### src/rtl/pdm_decoder.sv
// pdm_decoder
//   Converts a 1-bit PDM / delta-sigma stream back to signed PCM with a
//   3rd-order CIC decimator: 3 integrators, decimate by DECIM, 3 combs,
//   then arithmetic scaling with saturation to OUT_W bits.
//
// Parameters
//   DECIM  decimation ratio, power of two in 32..256
//   OUT_W  signed PCM output width
//   CIC_W  internal accumulator width, derived as 3*log2(DECIM)+2 (localparam)
//
// Ports
//   clk        system clock
//   rst        asynchronous active-low reset
//   data_in    PDM bit, 1 = +1, 0 = -1
//   in_valid   data_in is consumed on each clk edge where this is high
//   pcm        decimated signed sample, held between strobes
//   pcm_valid  one-cycle strobe marking a new pcm value
//
// Build option
//   PDM_DEC_SYNC_EN  when defined, data_in and in_valid each pass through a
//                    2-flop synchronizer (all latencies grow by 2 cycles).

module pdm_decoder #(
  parameter int DECIM = 64,
  parameter int OUT_W = 16
) (
  input  logic                    clk,
  input  logic                    rst,
  input  logic                    data_in,
  input  logic                    in_valid,
  output logic signed [OUT_W-1:0] pcm,
  output logic                    pcm_valid
);

  localparam int LOG2D = $clog2(DECIM);
  localparam int CIC_W = 3 * LOG2D + 2;
  localparam int SHIFT = 3 * LOG2D + 1 - OUT_W;

  localparam logic [LOG2D-1:0]        DC_LAST = LOG2D'(DECIM - 1);
  localparam logic signed [CIC_W-1:0] PCM_MAX = CIC_W'((1 << (OUT_W - 1)) - 1);
  localparam logic signed [CIC_W-1:0] PCM_MIN = -PCM_MAX - CIC_W'(1);

  if (SHIFT < 0) begin : g_chk_shift
    $error("pdm_decoder: 3*log2(DECIM)+1 must be >= OUT_W");
  end
  if (DECIM < 32 || DECIM > 256 || (DECIM & (DECIM - 1)) != 0) begin : g_chk_decim
    $error("pdm_decoder: DECIM must be a power of two in 32..256");
  end

  // Input path (optionally synchronized)
  logic bit_in;
  logic bit_vld;

`ifdef PDM_DEC_SYNC_EN
  logic [1:0] data_sync;
  logic [1:0] valid_sync;

  always_ff @(posedge clk or negedge rst) begin
    if (!rst) begin
      data_sync  <= '0;
      valid_sync <= '0;
    end else begin
      data_sync  <= {data_sync[0], data_in};
      valid_sync <= {valid_sync[0], in_valid};
    end
  end

  assign bit_in  = data_sync[1];
  assign bit_vld = valid_sync[1];
`else
  assign bit_in  = data_in;
  assign bit_vld = in_valid;
`endif

  // CIC state
  logic signed [CIC_W-1:0] x;
  logic signed [CIC_W-1:0] i1, i2, i3;
  logic signed [CIC_W-1:0] d1, d2, d3;
  logic signed [CIC_W-1:0] c1, c2, c3;
  logic signed [CIC_W-1:0] c3_q;
  logic signed [CIC_W-1:0] scaled;
  logic signed [OUT_W-1:0] pcm_next;
  logic [LOG2D-1:0]        dc;
  logic                    dec_stb;
  logic                    c_vld;
  logic [1:0]              warm;

  always_comb begin
    x  = bit_in ? CIC_W'(1) : '1;
    c1 = i3 - d1;
    c2 = c1 - d2;
    c3 = c2 - d3;
    scaled = c3_q >>> SHIFT;
    if (scaled > PCM_MAX) begin
      pcm_next = PCM_MAX[OUT_W-1:0];
    end else if (scaled < PCM_MIN) begin
      pcm_next = PCM_MIN[OUT_W-1:0];
    end else begin
      pcm_next = scaled[OUT_W-1:0];
    end
  end

  // Pipeline: edge k integrates the last bit of a frame and raises dec_stb,
  // edge k+1 runs the combs, edge k+2 publishes pcm / pcm_valid. The later
  // stages advance regardless of in_valid so a pending output always lands.
  always_ff @(posedge clk or negedge rst) begin
    if (!rst) begin
      i1        <= '0;
      i2        <= '0;
      i3        <= '0;
      d1        <= '0;
      d2        <= '0;
      d3        <= '0;
      c3_q      <= '0;
      dc        <= '0;
      dec_stb   <= 1'b0;
      c_vld     <= 1'b0;
      warm      <= '0;
      pcm       <= '0;
      pcm_valid <= 1'b0;
    end else begin
      dec_stb <= 1'b0;
      if (bit_vld) begin
        // Each integrator accumulates the previous value of the one before it.
        i1      <= i1 + x;
        i2      <= i2 + i1;
        i3      <= i3 + i2;
        dc      <= dc + 1'b1;
        dec_stb <= (dc == DC_LAST);
      end

      c_vld <= 1'b0;
      if (dec_stb) begin
        d1   <= i3;
        d2   <= c1;
        d3   <= c2;
        c3_q <= c3;
        // First three decimated samples only prime the comb delays.
        if (warm == 2'd3) begin
          c_vld <= 1'b1;
        end else begin
          warm <= warm + 2'd1;
        end
      end

      pcm_valid <= c_vld;
      if (c_vld) begin
        pcm <= pcm_next;
      end
    end
  end

endmodule
### config.mk
export PLATFORM = ihp-sg13g2
export DESIGN_NAME = pdm_decoder
export DESIGN_NICKNAME = d
export VERILOG_FILES = /design/src/rtl/pdm_decoder.sv
export SDC_FILE = /design/constraint.sdc
export NUM_CORES = 1
export LEC_CHECK = 0
export BUFFER_PORTS_ARGS = -buffer_cell sg13g2_buf_2
export CAP_MARGIN = 20
export CORE_MARGIN = 20
export CORE_UTILIZATION = 55
export DETAILED_ROUTE_END_ITERATION = 10
export PLACE_DENSITY = 0.82
export SLEW_MARGIN = 20
export SYNTH_ARGS = -nofsm -noshare
export SYNTH_HDL_FRONTEND = slang
export SYNTH_SLANG_ARGS = --single-unit
### constraint.sdc
create_clock -name clk -period 6 [get_ports clk]
set_input_delay 0.3 -clock clk [delete_from_list [all_inputs] [get_ports clk]]
set_output_delay 0.3 -clock clk [all_outputs]
set_load 0.01 [all_outputs]
* Word-level counts from Yosys, hierarchy flattened *
Cells that the tools add are included.
Widths: inputs -> output; s select.

word-level totals
  register bits after elaboration = 167
  latch bits = 0
  memory bits (writable) = 0
  bits in read-only memories = 0
  input port bits = 4
  output and inout port bits = 17
  logic and storage cells = 33
  memories = 0

operators by class
  add/subtract/negate cells = 8
  multiply operators = 0
  divide/modulo/power cells = 0
  order comparisons = 2
  eq/ne operators = 2
  shifts and indexed selects = 0
  muxes and demuxes = 6
  bitwise gates (word level) = 1
  reductions and logical operators = 1

operator list
  operator              count
  $add 20x20->20        3
  $sub 20x20->20        3
  $mux 16               2
  $mux 20               1
  $gt 17x16->1 const B  1
  $lt 17x16->1 const B  1
  $add 6x1->6 const B   1
  $eq 6x6->1 const B    1
  $mux 1                3
  $add 2x1->2 const B   1
  $eq 2x2->1 const B    1
  $reduce_and 2->1      1
  $not 1->1             1

* Depth between registers and ports, before layout *
Gate-level depths: netlist of run 1.

  depth after elaboration = 3
  gate-level depth with buffers = 28
  mapped depth without buffers = 20

* Worst setup path before layout of run 1 *
Ideal clock, no wire load.

  path type = register -> register
  start = register i3[1]
  end = register c3_q[18]
  arrival = 3.290 ns
  required time = 5.878 ns
  slack = 2.588 ns
  stages on the path, launching flop included = 26
  path buffers = 5
  cell sequence = dfrbpq_1 > buf_8 > nor2b_2 > o21ai_1 > buf_8 > mux2_1 > or4_1 > buf_1 > a221oi_1 > or3_1 > buf_8 > xnor2_1 > a221oi_1 > buf_4 > o21ai_1 > a21oi_2 > a221oi_1 > o21ai_1 > a221oi_1 > o21ai_1 > a21oi_2 > a221oi_1 > nor4_1 > nor4_2 > xnor2_1 > mux2_1

between the ends
  word-level cells in the longest chain between the ends = 3

ends and longest elaborated chain
  item                      RTL line  text
  start: declaration        77        logic signed [CIC_W-1:0] i1, i2, i3;
  start signal: assignment  127       i3 <= i3 + i2;
  $sub 20x20->20            90        c1 = i3 - d1;
  $sub 20x20->20            91        c2 = c1 - d2;
  $sub 20x20->20            92        c3 = c2 - d3;
  end signal: assignment    114       c3_q <= '0;
  end signal: assignment    137       c3_q <= c3;
  end: declaration          80        logic signed [CIC_W-1:0] c3_q;

Every way passes these cells.
A chain may end at the register's enable or synchronous reset.

* Worst setup path after layout of run 1 *
  start = register i3[3]
  end = register c3_q[18]

Same word-level chain as after synthesis.

==> out/metrics.yaml, run 1 <==
outcome:
  outcome: "complete, but fails checks"
  violations: "fanout limit"
yosys:
  synthCells: 1513
  syn_area_um2: 21700
  syn_area_per_cell_um2: 14.4
  synth_warnings: 1
  mappedNetlistNets: 1517
  yosysSeqAreaShare: 0.370
  ys_seq_elements: 164
  ys_types: 37
pwr:
  p_sw_mw: 1.91
  power.share.combinational: 0.409
  power.leakage_nw: 1100
  internal_power_mw: 3.80
  power_frac_clock: 0.202
  pwr_density_cell_nw_per_um2: 249
  pwr-share-seq: 0.389
  switching_share: 0.335
  max-vdd-ir-drop_v: 0.0109
clocking:
  h-tree-depth: 5
  cts.clk_slew.worst_paths_ps: 30
  cts_sinks: 164
  cts.path.max_buffers: 3
  root_buffer: "buf_8"
  clk_latency_ps: 370
  cts_hold_buf: 0
  cts_tree: "done"
  post-cts-setup-buffer-count: 0
  cts_made_buffers: 49
  cts.repair.resized: 0
finish:
  n_fill_cell: 1941
  drive_above_1_share: 0.0581
  n_antenna_cell: 0
  nNetsFinal: 1551
  syn2layout_area_growth_pct: 5.81
floorplan:
  num_rows: 51
  ios: 21
  taps: 0
  core_area_um2: 38200
  die_area_um2: 57000
  initial_utilization: 0.568
  fp.dieH_um: 239
  die_width_um: 239
sta:
  timing.final.ws_setup_ps: 1820
  slew_viol_final: 0
  hold_viol: 0
  finClkSkew_ps: 6.88
  fmax_ghz: 0.239
  fin_tns_setup_ps: 0
  hold-worst-slack_ps: 121
  fanout_violations: 1
  min_period_ps: 4180
  rsz0062_at_grt: "no"
  tightest_slew_ps: 462
  fin_crit_sh: 0.696
  setup_viol: 0
  relSlewSlack: 0.816
global_route:
  grt_pass1_wl_mm: 55.2
  grt_max_degree: 17
  track_usage: 0.0752
  gr-total-overflow: 0
  antenna_found_initial: 0
  grt_pass1_vias: 9608
placed_design:
  io_buffers: 20
  post-dp-hpwl_mm: 24.2
  post-place-ws_ps: 1890
  gp_congestion: 0.509
routing:
  wl_metal2_mm: 18.6
  drc: 0
  wl_per_cell_um: 20.9
  dr.pass1.iters: 5
  detail-route-antenna-nets: 0
  vias: 9850
  first_iter_violations: 544
  routed_via_density: 6.36
  metal3_length_mm: 13.0
  wirelength_mm: 32.3
  routed-wl-metal4_um: 704
critical_path:
  slowest_stage: "a221oi_1"
  cp.required_ps: 6250
  cp_data_arrival_time_ps: 4430
  slowest_delay_ps: 450
  critPathMaxFanout: 8
  critical_path_class: "reg2reg"
  crit_top_cell: "a221oi_1"
  critical_path.cell_chain: "buf_1 > o21ai_1 > a221oi_1 > or3_1 > mux2_1 > buf_1 > nor2_1 > xnor2_1 > a221oi_1 > o21ai_1 > a21oi_2 > a221oi_1 > o21ai_1 > a221oi_1 > o21ai_1 > a21oi_2 > a221oi_1 > nor4_1 > nor4_2 > xnor2_1 > mux2_1"
  worst_setup_path_start_kind: "register"
  cp-end-kind: "register"
min_path:
  hold_path_class: "in2reg"
flow_run:
  max_cap_violations: 0
==> cell type report <==
type,count,area (um2),area share
clock buffer,49,1500,0.0655
clock inverter,4,21.8,0.000947
sequential,164,8030,0.350
inverter,55,299,0.0130
multi-input combinational,1154,12200,0.531
timing repair buffer,123,929,0.0404
==> power groups by stage <==
| stage | Combinational [mW] | Clock, mW | Sequential, mW |
|---|---|---|---|
| floorplan | 2.19 | 0 | 2.04 |
| global placement | 2.20 | 0 | 2.21 |
| detailed placement | 2.30 | 0 | 2.23 |
| CTS | 2.32 | 1.17 | 2.22 |
| global route | 2.61 | 1.22 | 2.27 |
| finish | 2.34 | 1.16 | 2.22 |
==> worst paths after layout <==
path | to | depth (start not counted) | from | slack (ps)
worst max register to register | c3_q[18]$_DFFE_PN0P_ | 21 | i3[3]$_DFFE_PN0P_ | 1820
max in group asynchronous | d3[4]$_DFFE_PN0P_ | 6 | rst | 4710
worst max-delay path | c3_q[18]$_DFFE_PN0P_ | 21 | i3[3]$_DFFE_PN0P_ | 1820
min in group asynchronous | dc[0]$_DFFE_PN0P_ | 1 | rst | 130
worst min register to register | dc[4]$_DFFE_PN0P_ | 1 | dc[4]$_DFFE_PN0P_ | 280
worst min-delay path | dc[0]$_DFFE_PN0P_ | 2 | in_valid | 120
==> placed cells by master, fill, tap and decap left out, types with 21 or more instances in the layout <==
| master | synthesis | final |
|---|---|---|
| a21o_1 | 21 | 21 |
| a21oi_1 | 90 | 90 |
| a221oi_1 | 34 | 34 |
| a22oi_1 | 25 | 25 |
| and2_1 | 31 | 31 |
| buf_1 | 116 | 103 |
| buf_8 | 4 | 33 |
| dfrbpq_1 | 164 | 164 |
| inv_1 | 55 | 59 |
| mux2_1 | 51 | 51 |
| nand2_1 | 153 | 153 |
| nand2b_1 | 28 | 28 |
| nand3_1 | 50 | 50 |
| nor2_1 | 133 | 133 |
| nor2b_1 | 23 | 23 |
| nor3_1 | 53 | 53 |
| nor4_1 | 33 | 33 |
| o21ai_1 | 109 | 109 |
| or2_1 | 40 | 40 |
| xnor2_1 | 149 | 149 |
| xor2_1 | 29 | 29 |
==> stage by stage <==
step           total power, mW  utilization  instance area [um2]  std cells
6_report                  5.71        0.601                23000       1549
4_1_cts                   5.71        0.601                23000       1549
5_1_grt                   6.09        0.601                23000       1549
3_5_place_dp              4.54        0.561                21500       1496
2_1_floorplan             4.23            -                21700       1513
3_3_place_gp              4.41        0.561                21500       1496
==> critical path: cells and delay by family, from the launching register on <==
family | cells | cell delay, ps
muxes | 2 | 310
DFF | 1 | 220
AOI/OAI and AO/OA | 11 | 2250
and+or+nand+nor | 4 | 710
xor gates and xnor gates | 2 | 270
buffers and inverters | 2 | 300
==> metal layers <==
layer   up-vias  share of wire  GRT usage
Metal2     4329           0.58      0.200
Metal5        -        0.00031          0
Metal1     5340              -          -
Metal4        2          0.022   0.000455
Metal3      179           0.40      0.110
==> logic make-up after synthesis <==
logic type,share of synthesized area
multiplexers,0.0426
AND/OR/NAND/NOR,0.266
flip-flops,0.370
XOR/XNOR,0.119
AO/OA/AOI/OAI,0.134
buffers and inverters,0.0687
==> cells in the mapped netlist, drive strengths merged <==
cell / count / area, um2
or4: 14 / 203
nand2: 155 / 1130
a221oi: 34 / 494
a22oi: 25 / 271
nand4: 16 / 174
a21o: 21 / 267
xnor2: 149 / 2160
nand2b: 31 / 298
and3: 14 / 178
or2: 40 / 363
mux2: 51 / 925
nor2b: 25 / 234
or3: 12 / 152
nor2: 134 / 976
o21ai: 109 / 989
nor3: 56 / 530
inv: 55 / 299
buf: 140 / 1190
and4: 7 / 102
a21oi: 95 / 889
and2: 31 / 281
nor4: 38 / 468
xor2: 29 / 421
dfrbpq: 164 / 8030
nand3: 50 / 454
nand3b: 18 / 229
==> state kept, by name, indices dropped and copies added, names as in the netlist <==
register   count
c3_q          17
c_vld          1
d1            20
d2            20
d3            20
dc             6
dec_stb        1
i1            20
i2            20
i3            20
pcm           16
pcm_valid      1
warm           2
Power figures use the tool's default switching activity.
==> inputs of run 2 (changes only) <==
==> constraint.sdc (replaced) <==
create_clock -name clk -period 4.25 [get_ports clk]
set_input_delay 0.2125 -clock clk [delete_from_list [all_inputs] [get_ports clk]]
set_output_delay 0.2125 -clock clk [all_outputs]
set_load 0.01 [all_outputs]
==> run 2 against run 1 <==
Against the previous run: sequential share of layout area decreased by 0.26 points; highest routed layer is now Metal4; the run still ends with fanout limit unresolved; total power increased by 42%; sequential power increased by 41%; final cell count increased by 1.2%; cell area increased by 0.74%; worst hold slack got worse by 5.4 ps; wire length increased by 1.4%.
==> out/metrics.yaml, run 2 (synthesis results as in run 1) <==
finish:
  final_cell_mix: "164 x dfrbpq_1, 153 x nand2_1, 149 x xnor2_1"
  layout_commonest_cell: "dfrbpq_1"
  nNetsFinal: 1570  # +1.2%
  n_antenna_cell: 0  # unchanged
  multi_input_area_um2: 12200  # about the same
  syn2layout_area_growth_pct: 6.60
  n_fill_cell: 1931  # -0.52%
  seq_area_um2: 8030  # unchanged
  drive_above_1_share: 0.0625  # +0.00440
routing:
  wirelength_mm: 32.8  # +1.4%
  wl_metal2_mm: 18.1  # -2.8%
  drc: 0  # unchanged
  dr.pass1.iters: 5  # unchanged
  metal3_length_mm: 13.2  # +1.4%
  routed_via_density: 6.45  # +1.5%
  routed-wl-metal4_mm: 1.52  # +120%
  wl_per_cell_um: 20.9  # +0.21%
  detail-route-antenna-nets: 0  # unchanged
  top_layer: "Metal4"
  vias: 10100  # +2.7%
  first_iter_violations: 512  # -5.9%
floorplan:
  core_area_um2: 38200  # unchanged
  ios: 21  # unchanged
  initial_utilization: 0.568  # unchanged
  die_width_um: 239  # unchanged
  num_rows: 51  # unchanged
  die_area_um2: 57000  # unchanged
  fp.dieH_um: 239  # unchanged
  taps: 0  # unchanged
pwr:
  max-vdd-ir-drop_v: 0.00659  # -39%
  pwr_density_cell_nw_per_um2: 350  # +41%
  p_total_mw: 8.11  # +42%
  power.leakage_nw: 1090  # -0.84%
placed_design:
  post-dp-hpwl_mm: 24.2  # about the same
  io_buffers: 20  # unchanged
  gp_congestion: 0.509  # about the same
  post-place-ws_ps: 265  # -1630 ps
critical_path:
  critPathMaxFanout: 8  # unchanged
  cp_data_arrival_time_ps: 4230  # -200 ps
  worst_setup_path_start_kind: "register"
  cp-end-kind: "register"
  critical_path.top_delay_family: "compound AO/OA/AOI/OAI gates"
  slowest_delay_ps: 240  # -210 ps
  cp.required_ps: 4500  # -1750 ps
  crit_buf_inv: 5  # +3
  critical_path_class: "reg2reg"
  crit_top_cell: "a221oi_1"
  slowest_stage: "a221oi_1"
sta:
  setup_viol: 0  # unchanged
  fin_crit_sh: 0.936  # +0.240
  timing.final.ws_setup_ps: 273  # -1550 ps
  hold-worst-slack_ps: 115  # -5.39 ps
  relSlewSlack: 0.867  # +0.0513
  finClkSkew_ps: 7.00  # +0.115 ps
  slew_viol_final: 0  # unchanged
  fin_tns_setup_ps: 0  # unchanged
  fanout_violations: 1  # unchanged
  min_period_ps: 3980  # -200 ps
  hold_viol: 0  # unchanged
  tightest_slew_ps: 334  # -129 ps
  fmax_ghz: 0.251  # +5.0%
outcome:
  violations: "fanout limit"
  outcome: "complete, but fails checks"
clocking:
  cts_tree: "done"
  cts.clk_slew.worst_paths_ps: 30  # about the same
  h-tree-depth: 5  # unchanged
  cts_sinks: 164  # unchanged
  clk_latency_ps: 370  # about the same
  root_buffer: "buf_8"
  cts.path.max_buffers: 3  # unchanged
  cts_made_buffers: 49  # unchanged
global_route:
  track_usage: 0.0764  # +0.00120
  grt_pass1_wl_mm: 55.8  # +1.2%
  grt_max_degree: 17  # unchanged
  antenna_found_initial: 0  # unchanged
  gr-total-overflow: 0  # unchanged
  grt_pass1_vias: 9776  # +1.7%
min_path:
  hold_path_class: "in2async"
flow_run:
  max_cap_violations: 0  # unchanged
-- run 2: cell count changes in the layout (fill, tap and decap cells not counted) --
cell | previous run | this run
buf_1 | 103 | 114
nor4_2 | 5 | 6
buf_2 | 20 | 27
dlygate4sd3_1 | 0 | 1
nor4_1 | 33 | 32
-- run 2: through the flow --
step | instances | instance area, um2 | util
after floorplan | 1513 | 21700 | -
after global placement | 1496 | 21500 | 0.561
after detailed placement | 1496 | 21500 | 0.561
after CTS | 1550 | 23000 | 0.602
after global routing | 1568 | 23200 | 0.606
final | 1568 | 23200 | 0.606
-- run 2: layout make-up --
class                           count  share of cell area
Clock buffer                       49              0.0650
Timing Repair Buffer              142              0.0470
Multi-Input combinational cell   1154               0.527
Inverter                           55              0.0129
Sequential cell                   164               0.347
Clock inverter                      4            0.000940
-- run 2: final timing paths --
path | endpoint | from | slack (ps) | depth (start not counted)
max | c3_q[18]$_DFFE_PN0P_ | i3[1]$_DFFE_PN0P_ | 270 | 25
min | dc[4]$_DFFE_PN0P_ | rst | 120 | 1
max reg2reg | c3_q[18]$_DFFE_PN0P_ | i3[1]$_DFFE_PN0P_ | 270 | 25
min reg2reg | dc[5]$_DFFE_PN0P_ | dc[5]$_DFFE_PN0P_ | 280 | 1
max in group asynchronous | d3[4]$_DFFE_PN0P_ | rst | 3020 | 5
min in group clk | i1[6]$_DFFE_PN0P_ | data_in | 200 | 4
-- run 2: worst reg2reg max path, stage by stage (launching register included) --
cell and delay (ps):
dfrbpq_1 180, buf_1 160, nand2b_1 110, o21ai_1 110, buf_1 110, buf_1 110
a221oi_1 200, or3_1 200, mux2_1 230, buf_1 130, nor4_1 160, a221oi_1 110
and4_1 150, nor4_1 230, a21oi_2 70, a221oi_1 240, o21ai_1 120, a221oi_1 230
o21ai_1 170, a21oi_2 140, a221oi_1 70, buf_2 130, nor4_1 210, nor4_2 100
xnor2_1 110, mux2_1 120
-- run 2: routing by layer --
metal / GRT usage / up-vias
Metal1: - / 5389
Metal2: 0.206 / 4446
Metal3: 0.110 / 283
Metal4: 0.000607 / 0
Metal5: 0 / -
-- run 2: power breakdown --
group / switching, mW / internal, mW / total (mW)
logic: 1.85 / 1.50 / 3.35
clock network: 0.511 / 1.12 / 1.63
registers: 0.365 / 2.77 / 3.13
total: 2.72 / 5.39 / 8.11
-- run 2: timing repair --
item                                   in CTS  in global routing
gates resized for setup                     0                  1
hold buffers                                1                  0
setup buffers                               0                 18
setup endpoints to repair                   0                  4
endpoints found under the hold margin       1                  0
==> inputs of run 3 (changes only) <==
--- a/config.mk
+++ b/config.mk
@@ -10,7 +10,7 @@
 export CORE_MARGIN = 20
 export CORE_UTILIZATION = 55
 export DETAILED_ROUTE_END_ITERATION = 10
-export PLACE_DENSITY = 0.82
+export PLACE_DENSITY = 0.8
 export SLEW_MARGIN = 20
 export SYNTH_ARGS = -nofsm -noshare
 export SYNTH_HDL_FRONTEND = slang
==> run 3 against run 2 <==
Against the previous run: the run still ends with fanout limit unresolved; sequential cell count did not move; largest power group unchanged; non-clock buffer count decreased by 8; utilization down 0.15 points; sequential share of layout area grew 0.087 points; maximum frequency is 1.1% higher; critical path depth down 3; count of clock-buffer cells in the layout stayed put.
==> out/metrics.yaml, run 3 (synthesis results as in run 1) <==
finish:
  final_area_um2: 23100  # -0.25%
  utilization: 0.604  # -0.00152
  drive_above_1_share: 0.0609  # -0.00160
  final_cell_mix: "164 x dfrbpq_1, 153 x nand2_1, 149 x xnor2_1"
  n_antenna_cell: 0  # unchanged
  nNetsFinal: 1562  # -0.51%
  layout_commonest_cell: "dfrbpq_1"
  syn2layout_area_growth_pct: 6.33
pwr:
  pwr_density_cell_nw_per_um2: 351  # +0.14%
  max-vdd-ir-drop_v: 0.00854  # +30%
  power.leakage_nw: 1090  # about the same
  p_total_mw: 8.11  # -0.11%
critical_path:
  critical_path.cell_chain: "nand2b_2 > o21ai_1 > a22oi_1 > xnor2_1 > a221oi_1 > or3_1 > xnor2_1 > a221oi_1 > buf_1 > nor4_1 > nor3_2 > a221oi_1 > buf_2 > o21ai_1 > a221oi_1 > o21ai_1 > a21oi_2 > a221oi_1 > nor4_1 > nor4_2 > xnor2_1 > mux2_1"
  worst_setup_path_start_kind: "register"
  critical_path_class: "reg2reg"
  critPathMaxFanout: 6  # -2
  slowest_stage: "o21ai_1"
  cp.required_ps: 4510  # about the same
  crit_buf_inv: 2  # -3
  crit_top_cell: "a221oi_1"
  rr_worst_depth: 22  # -12%
  cp.depth: 22  # -12%
  rrSetupSlack_ps: 320  # +40 ps
  regToRegEndpoint: "c3_q[18]$_DFFE_PN0P_"
  slowest_delay_ps: 250  # about the same
  r2r_start: "i3[2]$_DFFE_PN0P_"
  cp_data_arrival_time_ps: 4190  # -40 ps
  critical_path.top_delay_family: "compound AO/OA/AOI/OAI gates"
  cp-end-kind: "register"
outcome:
  violations: "fanout limit"
  outcome: "complete, but fails checks"
sta:
  fmax_ghz: 0.254  # +1.1%
  fanout_violations: 1  # unchanged
  hold-worst-slack_ps: 63.7  # -51.6 ps
  hold_viol: 0  # unchanged
  relSlewSlack: 0.872  # +0.00469
  tightest_slew_ps: 322  # -11.8 ps
  slew_viol_final: 0  # unchanged
  setup_viol: 0  # unchanged
  finClkSkew_ps: 9.52  # +2.53 ps
  min_period_ps: 3930  # -44.0 ps
  fin_crit_sh: 0.925  # -0.0104
global_route:
  grt_pass1_wl_mm: 55.3  # -0.89%
  grt_pass1_vias: 9818  # +0.43%
  gr-total-overflow: 0  # unchanged
  antenna_found_initial: 0  # unchanged
  grt_max_degree: 17  # unchanged
  track_usage: 0.0756  # -0.000818
routing:
  wl_per_cell_um: 20.8  # -0.42%
  vias: 10000  # -0.77%
  metal3_length_mm: 12.9  # -2.1%
  wl_metal2_mm: 18.6  # +2.9%
  routed-wl-metal4_um: 962  # -37%
  dr.pass1.iters: 4  # -1
  wirelength_mm: 32.5  # -0.92%
  drc: 0  # unchanged
  routed_via_density: 6.44  # -0.26%
  detail-route-antenna-nets: 0  # unchanged
  first_iter_violations: 556  # +8.6%
clocking:
  cts_sinks: 164  # unchanged
  cts.clk_slew.worst_paths_ps: 30  # about the same
  clk_latency_ps: 380  # about the same
  cts.path.max_buffers: 3  # unchanged
  cts_tree: "done"
  cts_made_buffers: 49  # unchanged
  root_buffer: "buf_8"
  h-tree-depth: 5  # unchanged
flow_run:
  max_cap_violations: 0  # unchanged
floorplan:
  die_width_um: 239  # unchanged
  num_rows: 51  # unchanged
  taps: 0  # unchanged
  die_area_um2: 57000  # unchanged
  ios: 21  # unchanged
  core_area_um2: 38200  # unchanged
  fp.dieH_um: 239  # unchanged
  initial_utilization: 0.568  # unchanged
placed_design:
  post-dp-hpwl_mm: 24.2  # -0.14%
  place_area_um2: 21500  # about the same
  io_buffers: 20  # unchanged
  gp_congestion: 0.511  # +0.29%
min_path:
  hold_path_class: "in2async"
==> run 3: cell types whose count changed in the layout (fill, tap and decap cells not counted) <==
cell,previous run,this run
buf_1,114,110
buf_2,27,23
buf_8,33,34
dlygate4sd3_1,1,0
==> run 3: per-layer routing <==
| layer | GRT usage | share of wire | up-vias |
|---|---|---|---|
| Metal4 | 0 | 0.030 | 0 |
| Metal5 | 0 | 0 | - |
| Metal1 | - | - | 5371 |
| Metal2 | 0.203 | 0.57 | 4464 |
| Metal3 | 0.110 | 0.40 | 205 |
==> run 3: where the power goes <==
part,switching (mW),internal (mW)
sequential,0.372,2.77
combinational,1.82,1.50
clock,0.523,1.12
total,2.72,5.38
==> run 3: per-stage QoR <==
| stage | cells | worst slack [ps] | TNS [ps] |
|---|---|---|---|
| detailed placement | 1497 | 223 | 0 |
| CTS | 1550 | 214 | 0 |
| floorplan | 1513 | 838 | 0 |
| finish | 1560 | 317 | 0 |
| global route | 1560 | -7.78 | -7.78 |
| global placement | 1497 | 360 | 0 |
==> run 3: worst max path at each step <==
stage	start	to	slack, ps
floorplan	i3[1]$_DFFE_PN0P_	c3_q[18]$_DFFE_PN0P_	840
detailed placement	i3[0]$_DFFE_PN0P_	c3_q[18]$_DFFE_PN0P_	220
finish	i3[2]$_DFFE_PN0P_	c3_q[18]$_DFFE_PN0P_	320
global placement	i3[0]$_DFFE_PN0P_	c3_q[18]$_DFFE_PN0P_	360
CTS	i3[0]$_DFFE_PN0P_	c3_q[18]$_DFFE_PN0P_	210
global route	d1[2]$_DFFE_PN0P_	c3_q[18]$_DFFE_PN0P_	-8
==> run 3: cell type report <==
cell class,instances,area (um2)
fill,1948,15100
clock inverter,4,21.8
clock buffer,49,1500
multi-input combinational,1154,12200
timing repair buffer,134,1030
inverter,55,299
sequential,164,8030
==> run 3: what timing repair did <==
item,CTS,global route
hold buffers,0,0
endpoints found under the setup margin,0,3
setup buffers,0,10
resized for setup,0,1
